<file path="src/rtl/hc4_mem_pkg.sv">
// hc4_mem_pkg -- shared definitions for the hc4 nibble-RAM bus master.
//   mem_state_t        : bus-cycle phase encoding
//   DEF_*_CYCLES       : default phase lengths (setup / strobe / hold)
//   phase_len_ok()     : legal range check for a phase-length parameter
package hc4_mem_pkg;

   typedef enum logic [1:0] {
      ST_IDLE   = 2'd0,
      ST_SETUP  = 2'd1,
      ST_STROBE = 2'd2,
      ST_HOLD   = 2'd3
   } mem_state_t;

   localparam int DEF_SETUP_CYCLES  = 1;
   localparam int DEF_STROBE_CYCLES = 2;
   localparam int DEF_HOLD_CYCLES   = 1;

   // Phase lengths must fit the shared 4-bit down-counter and be non-zero.
   localparam int PHASE_LEN_MIN = 1;
   localparam int PHASE_LEN_MAX = 15;

   function automatic logic phase_len_ok(input int n);
      return (n >= PHASE_LEN_MIN) && (n <= PHASE_LEN_MAX);
   endfunction

endpackage

</file>
<file path="src/rtl/ram_bus_master.sv">
// ram_bus_master -- sequences single read/write cycles to an asynchronous
// 256 x 4 RAM with programmable setup / strobe / hold phase lengths.
//
// Ports
//   clk                 : single clock, rising edge
//   nrst                : asynchronous active-low reset
//   req_valid/req_ready : core request handshake (ready only when idle)
//   req_write           : 1 = write, 0 = read
//   req_addr, req_wdata : nibble address, write data
//   rsp_valid           : one-cycle pulse after a read completes
//   rsp_rdata           : last read data, held until the next read capture
//   mem_address         : RAM address
//   mem_data_out/_oe    : write data and its output enable (tri-state built above)
//   mem_data_in         : RAM read data
//   mem_nwrite_enable   : active-low write strobe
//   mem_nread_enable    : active-low read strobe
//
// State table
//   state     | meaning
//   ST_IDLE   | waiting for a request, req_ready = 1
//   ST_SETUP  | address (and write data) stable, strobes high
//   ST_STROBE | one strobe low for STROBE_CYCLES
//   ST_HOLD   | strobes high again, address/data still held
//
// All mem_* outputs are registered and updated as a function of the next
// state, so each one switches cleanly on the edge that enters a phase.
module ram_bus_master
   import hc4_mem_pkg::*;
#(
   parameter int SETUP_CYCLES  = DEF_SETUP_CYCLES,
   parameter int STROBE_CYCLES = DEF_STROBE_CYCLES,
   parameter int HOLD_CYCLES   = DEF_HOLD_CYCLES
) (
   input  logic       clk,
   input  logic       nrst,
   input  logic       req_valid,
   output logic       req_ready,
   input  logic       req_write,
   input  logic [7:0] req_addr,
   input  logic [3:0] req_wdata,
   output logic       rsp_valid,
   output logic [3:0] rsp_rdata,
   output logic [7:0] mem_address,
   output logic [3:0] mem_data_out,
   output logic       mem_data_oe,
   input  logic [3:0] mem_data_in,
   output logic       mem_nwrite_enable,
   output logic       mem_nread_enable
);

   if (!phase_len_ok(SETUP_CYCLES) || !phase_len_ok(STROBE_CYCLES) ||
       !phase_len_ok(HOLD_CYCLES)) begin : g_bad_phase_len
      $error("ram_bus_master: phase lengths must be within 1..15");
   end

   // Counter reload values: a phase lasts N cycles when loaded with N-1.
   localparam logic [3:0] SETUP_LD  = 4'(SETUP_CYCLES - 1);
   localparam logic [3:0] STROBE_LD = 4'(STROBE_CYCLES - 1);
   localparam logic [3:0] HOLD_LD   = 4'(HOLD_CYCLES - 1);

   mem_state_t state;
   logic [3:0] phase_cnt;
   logic       cur_write;
   logic       phase_done;

   assign req_ready  = (state == ST_IDLE);
   assign phase_done = (phase_cnt == 4'd0);

   always_ff @(posedge clk or negedge nrst) begin
      if (!nrst) begin
         state             <= ST_IDLE;
         phase_cnt         <= 4'd0;
         cur_write         <= 1'b0;
         mem_address       <= 8'h00;
         mem_data_out      <= 4'h0;
         mem_data_oe       <= 1'b0;
         mem_nwrite_enable <= 1'b1;
         mem_nread_enable  <= 1'b1;
         rsp_valid         <= 1'b0;
         rsp_rdata         <= 4'h0;
      end else begin
         rsp_valid <= 1'b0;
         case (state)
            ST_IDLE: begin
               if (req_valid) begin
                  state       <= ST_SETUP;
                  phase_cnt   <= SETUP_LD;
                  cur_write   <= req_write;
                  mem_address <= req_addr;
                  // Leave the data bus untouched on reads to avoid needless toggling.
                  if (req_write) begin
                     mem_data_out <= req_wdata;
                  end
                  mem_data_oe <= req_write;
               end
            end
            ST_SETUP: begin
               if (phase_done) begin
                  state     <= ST_STROBE;
                  phase_cnt <= STROBE_LD;
                  if (cur_write) begin
                     mem_nwrite_enable <= 1'b0;
                  end else begin
                     mem_nread_enable <= 1'b0;
                  end
               end else begin
                  phase_cnt <= phase_cnt - 4'd1;
               end
            end
            ST_STROBE: begin
               if (phase_done) begin
                  state             <= ST_HOLD;
                  phase_cnt         <= HOLD_LD;
                  mem_nwrite_enable <= 1'b1;
                  mem_nread_enable  <= 1'b1;
                  if (!cur_write) begin
                     rsp_rdata <= mem_data_in;
                  end
               end else begin
                  phase_cnt <= phase_cnt - 4'd1;
               end
            end
            ST_HOLD: begin
               if (phase_done) begin
                  state       <= ST_IDLE;
                  mem_data_oe <= 1'b0;
                  rsp_valid   <= !cur_write;
               end else begin
                  phase_cnt <= phase_cnt - 4'd1;
               end
            end
            default: begin
               state <= ST_IDLE;
            end
         endcase
      end
   end

endmodule

</file>
<file path="config.mk">
export PLATFORM = ihp-sg13g2
export DESIGN_NAME = ram_bus_master
export DESIGN_NICKNAME = d
export VERILOG_FILES = /design/src/rtl/hc4_mem_pkg.sv /design/src/rtl/ram_bus_master.sv
export SDC_FILE = /design/constraint.sdc
export NUM_CORES = 1
export LEC_CHECK = 0
export ABC_AREA = 0
export BUFFER_PORTS_ARGS = -buffer_cell sg13g2_buf_2
export CAP_MARGIN = 20
export CORE_UTILIZATION = 51
export CTS_CLUSTER_SIZE = 8
export DETAILED_ROUTE_END_ITERATION = 6
export MAX_ROUTING_LAYER = Metal4
export PLACE_DENSITY_LB_ADDON = 0.2
export SETUP_SLACK_MARGIN = 0.5
export SLEW_MARGIN = 0
export SYNTH_ARGS = -nofsm -noshare
export SYNTH_HDL_FRONTEND = slang
export SYNTH_SLANG_ARGS = --single-unit
</file>
<file path="constraint.sdc">
create_clock -name clk -period 1.5 [get_ports clk]
set_clock_uncertainty 0.15 [all_clocks]
set_input_delay 0.15 -clock clk [delete_from_list [all_inputs] [get_ports clk]]
set_output_delay 0.15 -clock clk [all_outputs]
set_load 0.005 [all_outputs]
</file>
## Yosys cells after proc, flatten, opt, wreduce, memory -nomap -nowiden

Cells that the tools add are included.

| word-level totals | value |
|---|---|
| flip-flop bits (word level) | 27 |
| bits in latches | 0 |
| bits in writable memories | 0 |
| memory bits (read-only) | 0 |
| input bits | 20 |
| output and inout bits | 21 |
| logic and storage cells | 57 |
| memories | 0 |

| operators by class | value |
|---|---|
| add/subtract/negate cells | 1 |
| multipliers | 0 |
| div/mod/pow operators | 0 |
| magnitude comparators | 0 |
| equal/unequal tests | 10 |
| shifts and indexed selects | 0 |
| mux-type cells | 22 |
| bitwise operators | 1 |
| reduce and logical (&&, ||, !) cells | 13 |

Operator list:

| kind | count |
|---|---|
| $mux 4 | 4 |
| $pmux 4 s4 | 1 |
| $ne 2x2->1 const B | 7 |
| $reduce_and 4->1 | 3 |
| $mux 1 | 9 |
| $reduce_and 3->1 | 3 |
| $mux 2 | 4 |
| $pmux 2 s4 | 1 |
| $pmux 1 s2 | 3 |
| $eq 2x2->1 const B | 2 |
| $logic_not 4->1 | 1 |
| $reduce_and 2->1 | 2 |
| $reduce_bool 2->1 | 2 |
| $sub 4x1->4 const B | 1 |
| $eq 2x1->1 const B | 1 |
| $logic_not 2->1 | 1 |
| $logic_not 1->1 | 1 |
| $not 1->1 | 1 |

## Depth between registers and ports, before layout

Gate-level depths: netlist of run 1.

| logic depth | value |
|---|---|
| word-level depth | 3 |
| depth in mapped cells | 7 |
| mapped depth without buffers | 4 |

## Worst setup path before layout of run 1

OpenSTA, ideal clock, no wires.

| timing path | value |
|---|---|
| path type | reg-to-reg |
| start | register phase_cnt[0] |
| end | register rsp_rdata[0] |
| library setup time | 0.122 ns |
| data arrival time | 0.852 ns |
| required time | 1.228 ns |
| setup slack | 0.377 ns |
| cell stages (with the launch flop) | 5 |
| path buffers | 1 |
| clock period less this slack | 1.123 ns |
| path through | dfrbpq_1 or4_1 buf_4 nor3_2 mux2_1 |

| on the way | value |
|---|---|
| longest elaborated chain between the ends | 2 |

Ends and longest elaborated chain:

| item | RTL line | text |
|---|---|---|
| start, declared | ram_bus_master.sv:62 | `logic [3:0] phase_cnt;` |
| start signal, assigned | ram_bus_master.sv:107 | `phase_cnt <= phase_cnt - 4'd1;` |
| start signal, assigned | ram_bus_master.sv:120 | `phase_cnt <= phase_cnt - 4'd1;` |
| start signal, assigned | ram_bus_master.sv:129 | `phase_cnt <= phase_cnt - 4'd1;` |
| $logic_not 4->1 | ram_bus_master.sv:67 | `assign phase_done = (phase_cnt == 4'd0);` |
| $reduce_and 3->1 (no source line) | -- |  |
| end signal, assigned | ram_bus_master.sv:117 | `rsp_rdata <= mem_data_in;` |
| end, declared | ram_bus_master.sv:42 | `output logic [3:0] rsp_rdata,` |

Every way passes these cells.
A chain may end at the register's enable or synchronous reset.

## Worst setup path after layout of run 1

| timing path | value |
|---|---|
| start | register phase_cnt[3] |
| end | register rsp_rdata[2] |

The elaborated chain is that of the path after synthesis.

==> results of run 1 <==
[registers in the layout (all words and copies together), names as in the netlist]
signal and flops:
mem_data_oe 1, rsp_valid 1, mem_nread_enable 1, mem_data_out 4
rsp_rdata 4, phase_cnt 4, mem_nwrite_enable 1, cur_write 1
state 2, mem_address 8
[per-layer routing]
metal | routed length [µm] | global-route usage [%] | vias up
Metal5 | 0 | - | -
Metal2 | 2670 | 19.6 | 499
Metal3 | 1980 | 9.83 | 32
Metal1 | - | - | 525
Metal4 | 202 | 0.548 | 0
[cells by family (layout without fill, tap and decap cells)]
group / count (synthesis) / after routing
AO/OA/AOI/OAI: 12 / 12
multiplexers: 19 / 19
AND/OR/NAND/NOR: 26 / 26
flip-flops: 27 / 27
buffers and inverters: 11 / 96
XOR/XNOR: 1 / 1
[final cells by class]
cell class	count	area share [%]
flip-flops and latches	27	43.2
repair buffers	83	29.0
multi-input cells	58	24.5
clock buffers	6	1.71
inverters	6	1.47
clock inverters	1	0.177
[where the power goes]
| part | switching, mW | internal [mW] | total [mW] |
|---|---|---|---|
| logic | 0.429 | 0.578 | 1.01 |
| clock network | 0.153 | 0.0767 | 0.230 |
| registers | 0.114 | 1.41 | 1.52 |
| total | 0.696 | 2.06 | 2.76 |
[cell usage in the layout (no fill, tap or decap), types with 3 or more instances in the layout]
cell type,instances
o21ai_1,8
nand2_1,4
nand3_1,4
buf_1,19
buf_2,49
dlygate4sd3_1,17
buf_8,3
dfrbpq_1,22
inv_1,6
dfrbpq_2,5
mux2_1,18
[worst max-delay path by stage]
stage              endpoint  slack [ns]  cells past startpoint
2_1_floorplan  rsp_rdata[0]        0.39                      4
3_3_place_gp   rsp_rdata[2]        0.30                      3
3_5_place_dp   rsp_rdata[0]        0.26                      3
4_1_cts        rsp_rdata[1]        0.41                      4
5_1_grt        rsp_rdata[2]        0.35                      4
6_report       rsp_rdata[2]        0.40                      4
[worst max-delay path, stage by stage (launching register included)]
cell and delay, ns:
dfrbpq_2 0.21, or4_1 0.25, nor3_2 0.11, buf_8 0.11, mux2_1 0.15
[repair_timing]
action,CTS,global route
setup endpoints to repair,24,27
hold buffers,17,0
setup buffers,18,3
pin swaps,3,8
gates resized for setup,10,8
hold endpoints to repair,17,0
[synthesized netlist by cell type]
cell type	count	area, µm²
a21o_1	1	12.7
a21oi_1	2	18.1
a22oi_1	1	10.8
and3_1	1	12.7
buf_4	4	58.1
buf_8	1	23.6
dfrbpq_1	27	1320
inv_1	5	27.2
inv_8	1	18.1
mux2_1	18	327
mux2_2	1	20.0
nand2_1	5	36.3
nand2b_1	2	18.1
nand3_1	4	36.3
nand3b_1	1	12.7
nand4_1	1	10.9
nor2_1	3	21.8
nor2b_1	2	18.1
nor3_1	2	18.1
nor3_2	1	16.3
nor4_1	1	10.9
o21ai_1	8	72.6
or2_1	1	9.07
or4_1	1	14.5
or4_2	1	16.3
xnor2_1	1	14.5
[through the flow]
step                      utilization [%]  setup slack, ns  hold WS [ns]
after floorplan                         -            0.395        0.0970
after global placement               63.9            0.300         0.144
after detailed placement             63.9            0.260         0.150
after CTS                            77.4            0.412       0.00476
after global routing                 78.7            0.354      -0.00332
final                                78.7            0.400        0.0106
==> results.md, run 1 <==
- DRT Wirelength: 4850 µm
- Sink Count: 27
- Post-Syn Area: about 0.0022 mm²
- CTS tree: done
- Mean post-synth cell area: 22.7 µm²
- Tot GR Track Use: 9.98%
- Initial antenna violation count: 0
- Mux contribution to synthesized area: 15.9%
- # rows: 16
- Reg2reg start: phase_cnt[3]
- Hold path endpoint: mem_data_oe
- Avg Vias per Cell: 5.83
- First-pass GRT wire length: around 7400 µm
- Reg2Reg Depth: 4
- Initial Util: 55.6%
- Wire per inst: between 20 and 30 µm
- Vias: 1056
- Simple-gate share of the synthesized area: between 10% and 20%
- Final Hold Viols: 0
- Crit path kind: register to register
- Max_cap viols: 0
- Post-synthesis compound-gate area fraction: 5.25%
- Synthesized net count: 116
- # H-tree levels: 2
- Area occupied by multi-input gates: 755 µm²
- Die X-Extent: 100 µm
- Vias in the first global route: 1106
- Layout net count: 201
- Data required time of the worst path: 1.45 ns
- Cells after DPL: 136
- FF-to-FF End: rsp_rdata[2]
- Die area: between 0.01 and 0.015 mm²
- Slew Limit Fails: 0
- Filler instances: 145
- Final setup vio count: 0
- Final Cell Area: between 0.003 and 0.004 mm²
- Worst-Margin Slew: 0.242 ns
- Later-pin clock latency in the skew report: between 0.2 and 0.25 ns
- N_diodes: 0
- Element type at the critical path end: register
- RSZ-0062 raised after global routing: yes
- DRT Pass-1 Iters: 4
- Max transition margin: 90.3%
- Tap Count: 0
- Outcome: complete, no violations
- Root buffer cell: buf_2
- Reg area: 0.00133 mm²
- Crit start category: register
- Clock buffer depth: 2
- Power Density: approximately 890 mW/mm²
- Fin crit share: 73.3%
- Detail Placement HPWL: between 3000 and 4000 µm
- Worst Setup SP: phase_cnt[3]
- Max-fanout violation count: 0
- Placed cell area: 0.00250 mm²
- CORE AREA: around 0.0039 mm²
- Largest net degree at the start of global routing: 9
- Pleak: slightly above 80 nW
- Number of remaining DRC errors: 0
- CP max FO: 4
- Layout cell share with drive strength beyond 1: roughly 38%
- XOR/XNOR Fraction of Synth Area: less than 1%
- Cell count of the worst hold path: 3
- Detail Route Antenna Nets: 0
- Yosys Warn Count: 1
- Num CTS Buffers: 5
- Seq/Total Area, Yosys: about three fifths
- Clk slew on worst S/H paths: 0.08 ns
- GR Overflow Total: 0
- Register bit count reported by yosys: 27
- Final Non-Filler Cells: 181
- Routability congestion estimate: between 0.5 and 0.6
- Hold Path Origin: req_valid
- Peak supply drop: 6.53 mV
- PortBufs: 40
- Total negative slack: 0 ns
- Largest family of logic cells by synthesized area: multiplexers
- Final Power: 2.76 mW
- Layout area overhead: 41.6%
- Initial DRC Count: 53
- Cells after synthesis: 96
- HP Class: input pin to register
- R2r setup slk: 0.40 ns
- Netlist cell types: 26
- Data arrival, critical path: 1.05 ns
- Height of the die: 100 µm
- IO Count: 41
- F_max: slightly above 900 MHz
- Min Tclk post-route: 1.10 ns
(Power assumes the default switching activity.)
==> run 2, diff against run 1 <==
==> constraint.sdc (replaced) <==
create_clock -name clk -period 1.05 [get_ports clk]
set_clock_uncertainty 0.15 [all_clocks]
set_input_delay 0.105 -clock clk [delete_from_list [all_inputs] [get_ports clk]]
set_output_delay 0.105 -clock clk [all_outputs]
set_load 0.005 [all_outputs]
==> run 2 against run 1 <==
Effect of this change: the flow now finishes with violations (negative hold slack, negative setup slack); via count fell by 2.4%; sequential power rose by 41%; sequential share of layout area fell by 0.16 points; power rose by 58%; clock power rose by 43%; die area did not move; first-iteration DRC count rose by 49%; non-clock buffer count rose by 7; maximum frequency fell by 0.56%; critical path depth rose by 1; setup slack got worse by 0.46 ns.
==> results.md, run 2 (synthesized netlist as in run 1, its figures left out) <==
- Outcome: finished with violations
- Violated checks: negative hold slack, negative setup slack
- Fin crit share: 105% (+32 points)
- Detail Placement HPWL: 3120 µm (-1.4%)
- Most common cell after layout, fill and taps aside: buf_2
- CORE AREA: 0.00392 mm² (unchanged)
- GRT Metal3 Usage: 9.42% (-0.41 points)
- # H-tree levels: 2 (unchanged)
- Largest net degree at the start of global routing: 9 (unchanged)
- Power Density: 1400 mW/mm² (+57%)
- Most frequent cells in the layout: buf_2 (50), buf_1 (37), dfrbpq_1 (20)
- Crit start category: register
- Layout area overhead: 42.5%
- # rows: 16 (unchanged)
- Initial Util: 55.6% (unchanged)
- Element type at the critical path end: register
- Metal4 Usage GRT: 0% (-0.55 points)
- GR Overflow Total: 0 (unchanged)
- IO Count: 41 (unchanged)
- Max reg flops: 8 (unchanged)
- Metal2 WL: 2800 µm (+4.8%)
- Clk slew on worst S/H paths: 0.08 ns (about the same)
- Final Power: 4.35 mW (+58%)
- Data required time of the worst path: 1.00 ns (-0.45 ns)
- Final setup vio count: 11 (+11)
- Avg Vias per Cell: 5.46 (-6.5%)
- Later-pin clock latency in the skew report: 0.21 ns (about the same)
- Metal2 Track Usage GR: 18.2% (-1.4 points)
- Initial DRC Count: 79 (+49%)
- Busiest metal layer after global routing: Metal2
- Vias: 1031 (-2.4%)
- Clock buffer depth: 2 (unchanged)
- First-pass GRT wire length: 6940 µm (-5.9%)
- Peak supply drop: 16.0 mV (+140%)
- Die area: 0.0101 mm² (unchanged)
- Worst-Margin Slew: 0.187 ns (-0.0550 ns)
- Max-fanout violation count: 0 (unchanged)
- Data arrival, critical path: 1.06 ns (about the same)
- Sink Count: 27 (unchanged)
- Wire per inst: 25.3 µm (-5.5%)
- FF-to-FF End: mem_nread_enable
- Max_cap viols: 0 (unchanged)
- DRT Wirelength: 4790 µm (-1.3%)
- Crit path kind: register to register
- End point of the critical path: mem_nread_enable
- F_max: 904 MHz (-0.56%)
- Max transition margin: 92.5% (+2.2 points)
- Wire length on Metal3: 1870 µm (-5.3%)
- Pleak: 79.5 nW (-2.9%)
- DRT Pass-1 Iters: 4 (unchanged)
- Most flops, register: mem_address
- Num CTS Buffers: 5 (unchanged)
- Total negative slack: -0.264 ns (-0.264 ns)
- RSZ-0062 raised after global routing: yes
- CP max FO: 5 (+1)
- Height of the die: 100 µm (unchanged)
- Die X-Extent: 100 µm (unchanged)
- R2r setup slk: -0.06 ns (-0.46 ns)
- Layout cell share with drive strength beyond 1: 42.9% (+5.3 points)
- Final Hold Viols: 21 (+21)
- Reg2reg start: phase_cnt[0]
- Reg2Reg Depth: 5 (+1)
- Root buffer cell: buf_2
- Tap Count: 0 (unchanged)
- PortBufs: 40 (unchanged)
- Initial antenna violation count: 0 (unchanged)
- Min Tclk post-route: 1.11 ns (+0.00619 ns)
- CTS tree: done
- Hold WS: -0.0713 ns (-0.0819 ns)
- Tot GR Track Use: 9.22% (-0.76 points)
- Detail Route Antenna Nets: 0 (unchanged)
- Number of remaining DRC errors: 0 (unchanged)
- Slew Limit Fails: 0 (unchanged)
- Layout net count: 208 (+3.5%)
- Routability congestion estimate: 0.582 (+1.1%)
- N_diodes: 0 (unchanged)
- Final Worst Setup Slack: -0.0558 ns (-0.456 ns)
- Cell count of the worst hold path: 2 (-1)
- Vias in the first global route: 1058 (-4.3%)
- Worst Setup SP: phase_cnt[0]
- WL Metal4: 112 µm (-45%)
- HP Class: input pin to register
-- run 2: cell types whose count changed in the layout (fill, tap and decap cells not counted), sizes merged --
cell,before,now
buf,72,97
dlygate4sd3,17,0
-- run 2: where the power goes --
part | switching [mW] | total [mW] | internal (mW)
Combinational | 0.748 | 1.87 | 1.12
Clock | 0.209 | 0.329 | 0.120
Sequential | 0.130 | 2.15 | 2.02
-- run 2: how the worst min path moves through the flow --
stage,startpoint,end,slack (ns)
2_1_floorplan,nrst,cur_write,0.05
3_3_place_gp,req_wdata[3],mem_data_out[3],0.14
3_5_place_dp,req_wdata[3],mem_data_out[3],0.14
4_1_cts,mem_data_in[0],rsp_rdata[0],-0.08
5_1_grt,req_addr[6],mem_address[6],-0.11
6_report,req_addr[6],mem_address[6],-0.07
-- run 2: metrics by stage --
step / worst slack [ns] / cell area, µm² / hold slack (ns) / util (%) / cells
finish: -0.0558 / 3100 / -0.0713 / 79.2 / 189
CTS: -0.0186 / 2970 / -0.0811 / 75.8 / 177
global placement: 0.00823 / 2590 / 0.144 / 66.2 / 146
floorplan: -0.0553 / 2220 / 0.0520 / - / 96
detailed placement: -0.0311 / 2590 / 0.145 / 66.2 / 146
global route: -0.104 / 3100 / -0.107 / 79.2 / 189
-- run 2: worst max-delay path: stages (launching register included) --
cell      delay (ns)
dfrbpq_2        0.20
or4_1           0.23
buf_2           0.10
buf_8           0.08
or4_2           0.20
nand3_1         0.05
-- run 2: final cells by class --
type | instances | area [µm²]
clock buffer | 7 | 59.9
clock inverter | 1 | 5.44
fill | 145 | 816
inverter | 6 | 54.4
multi-input combinational | 58 | 758
sequential | 27 | 1340
timing repair buffer | 90 | 889
-- run 2: metal layers --
metal	vias up	share of wire (%)
Metal2	467	58
Metal3	24	39
Metal5	-	0
Metal1	540	-
Metal4	0	2.3
-- run 2: what timing repair did --
item / in CTS / in global routing
setup endpoints to repair: 56 / 48
endpoints found under the hold margin: 22 / 22
gates cloned: 0 / 0
resized for setup: 28 / 8
setup buffers: 23 / 12
pin swaps: 4 / 3
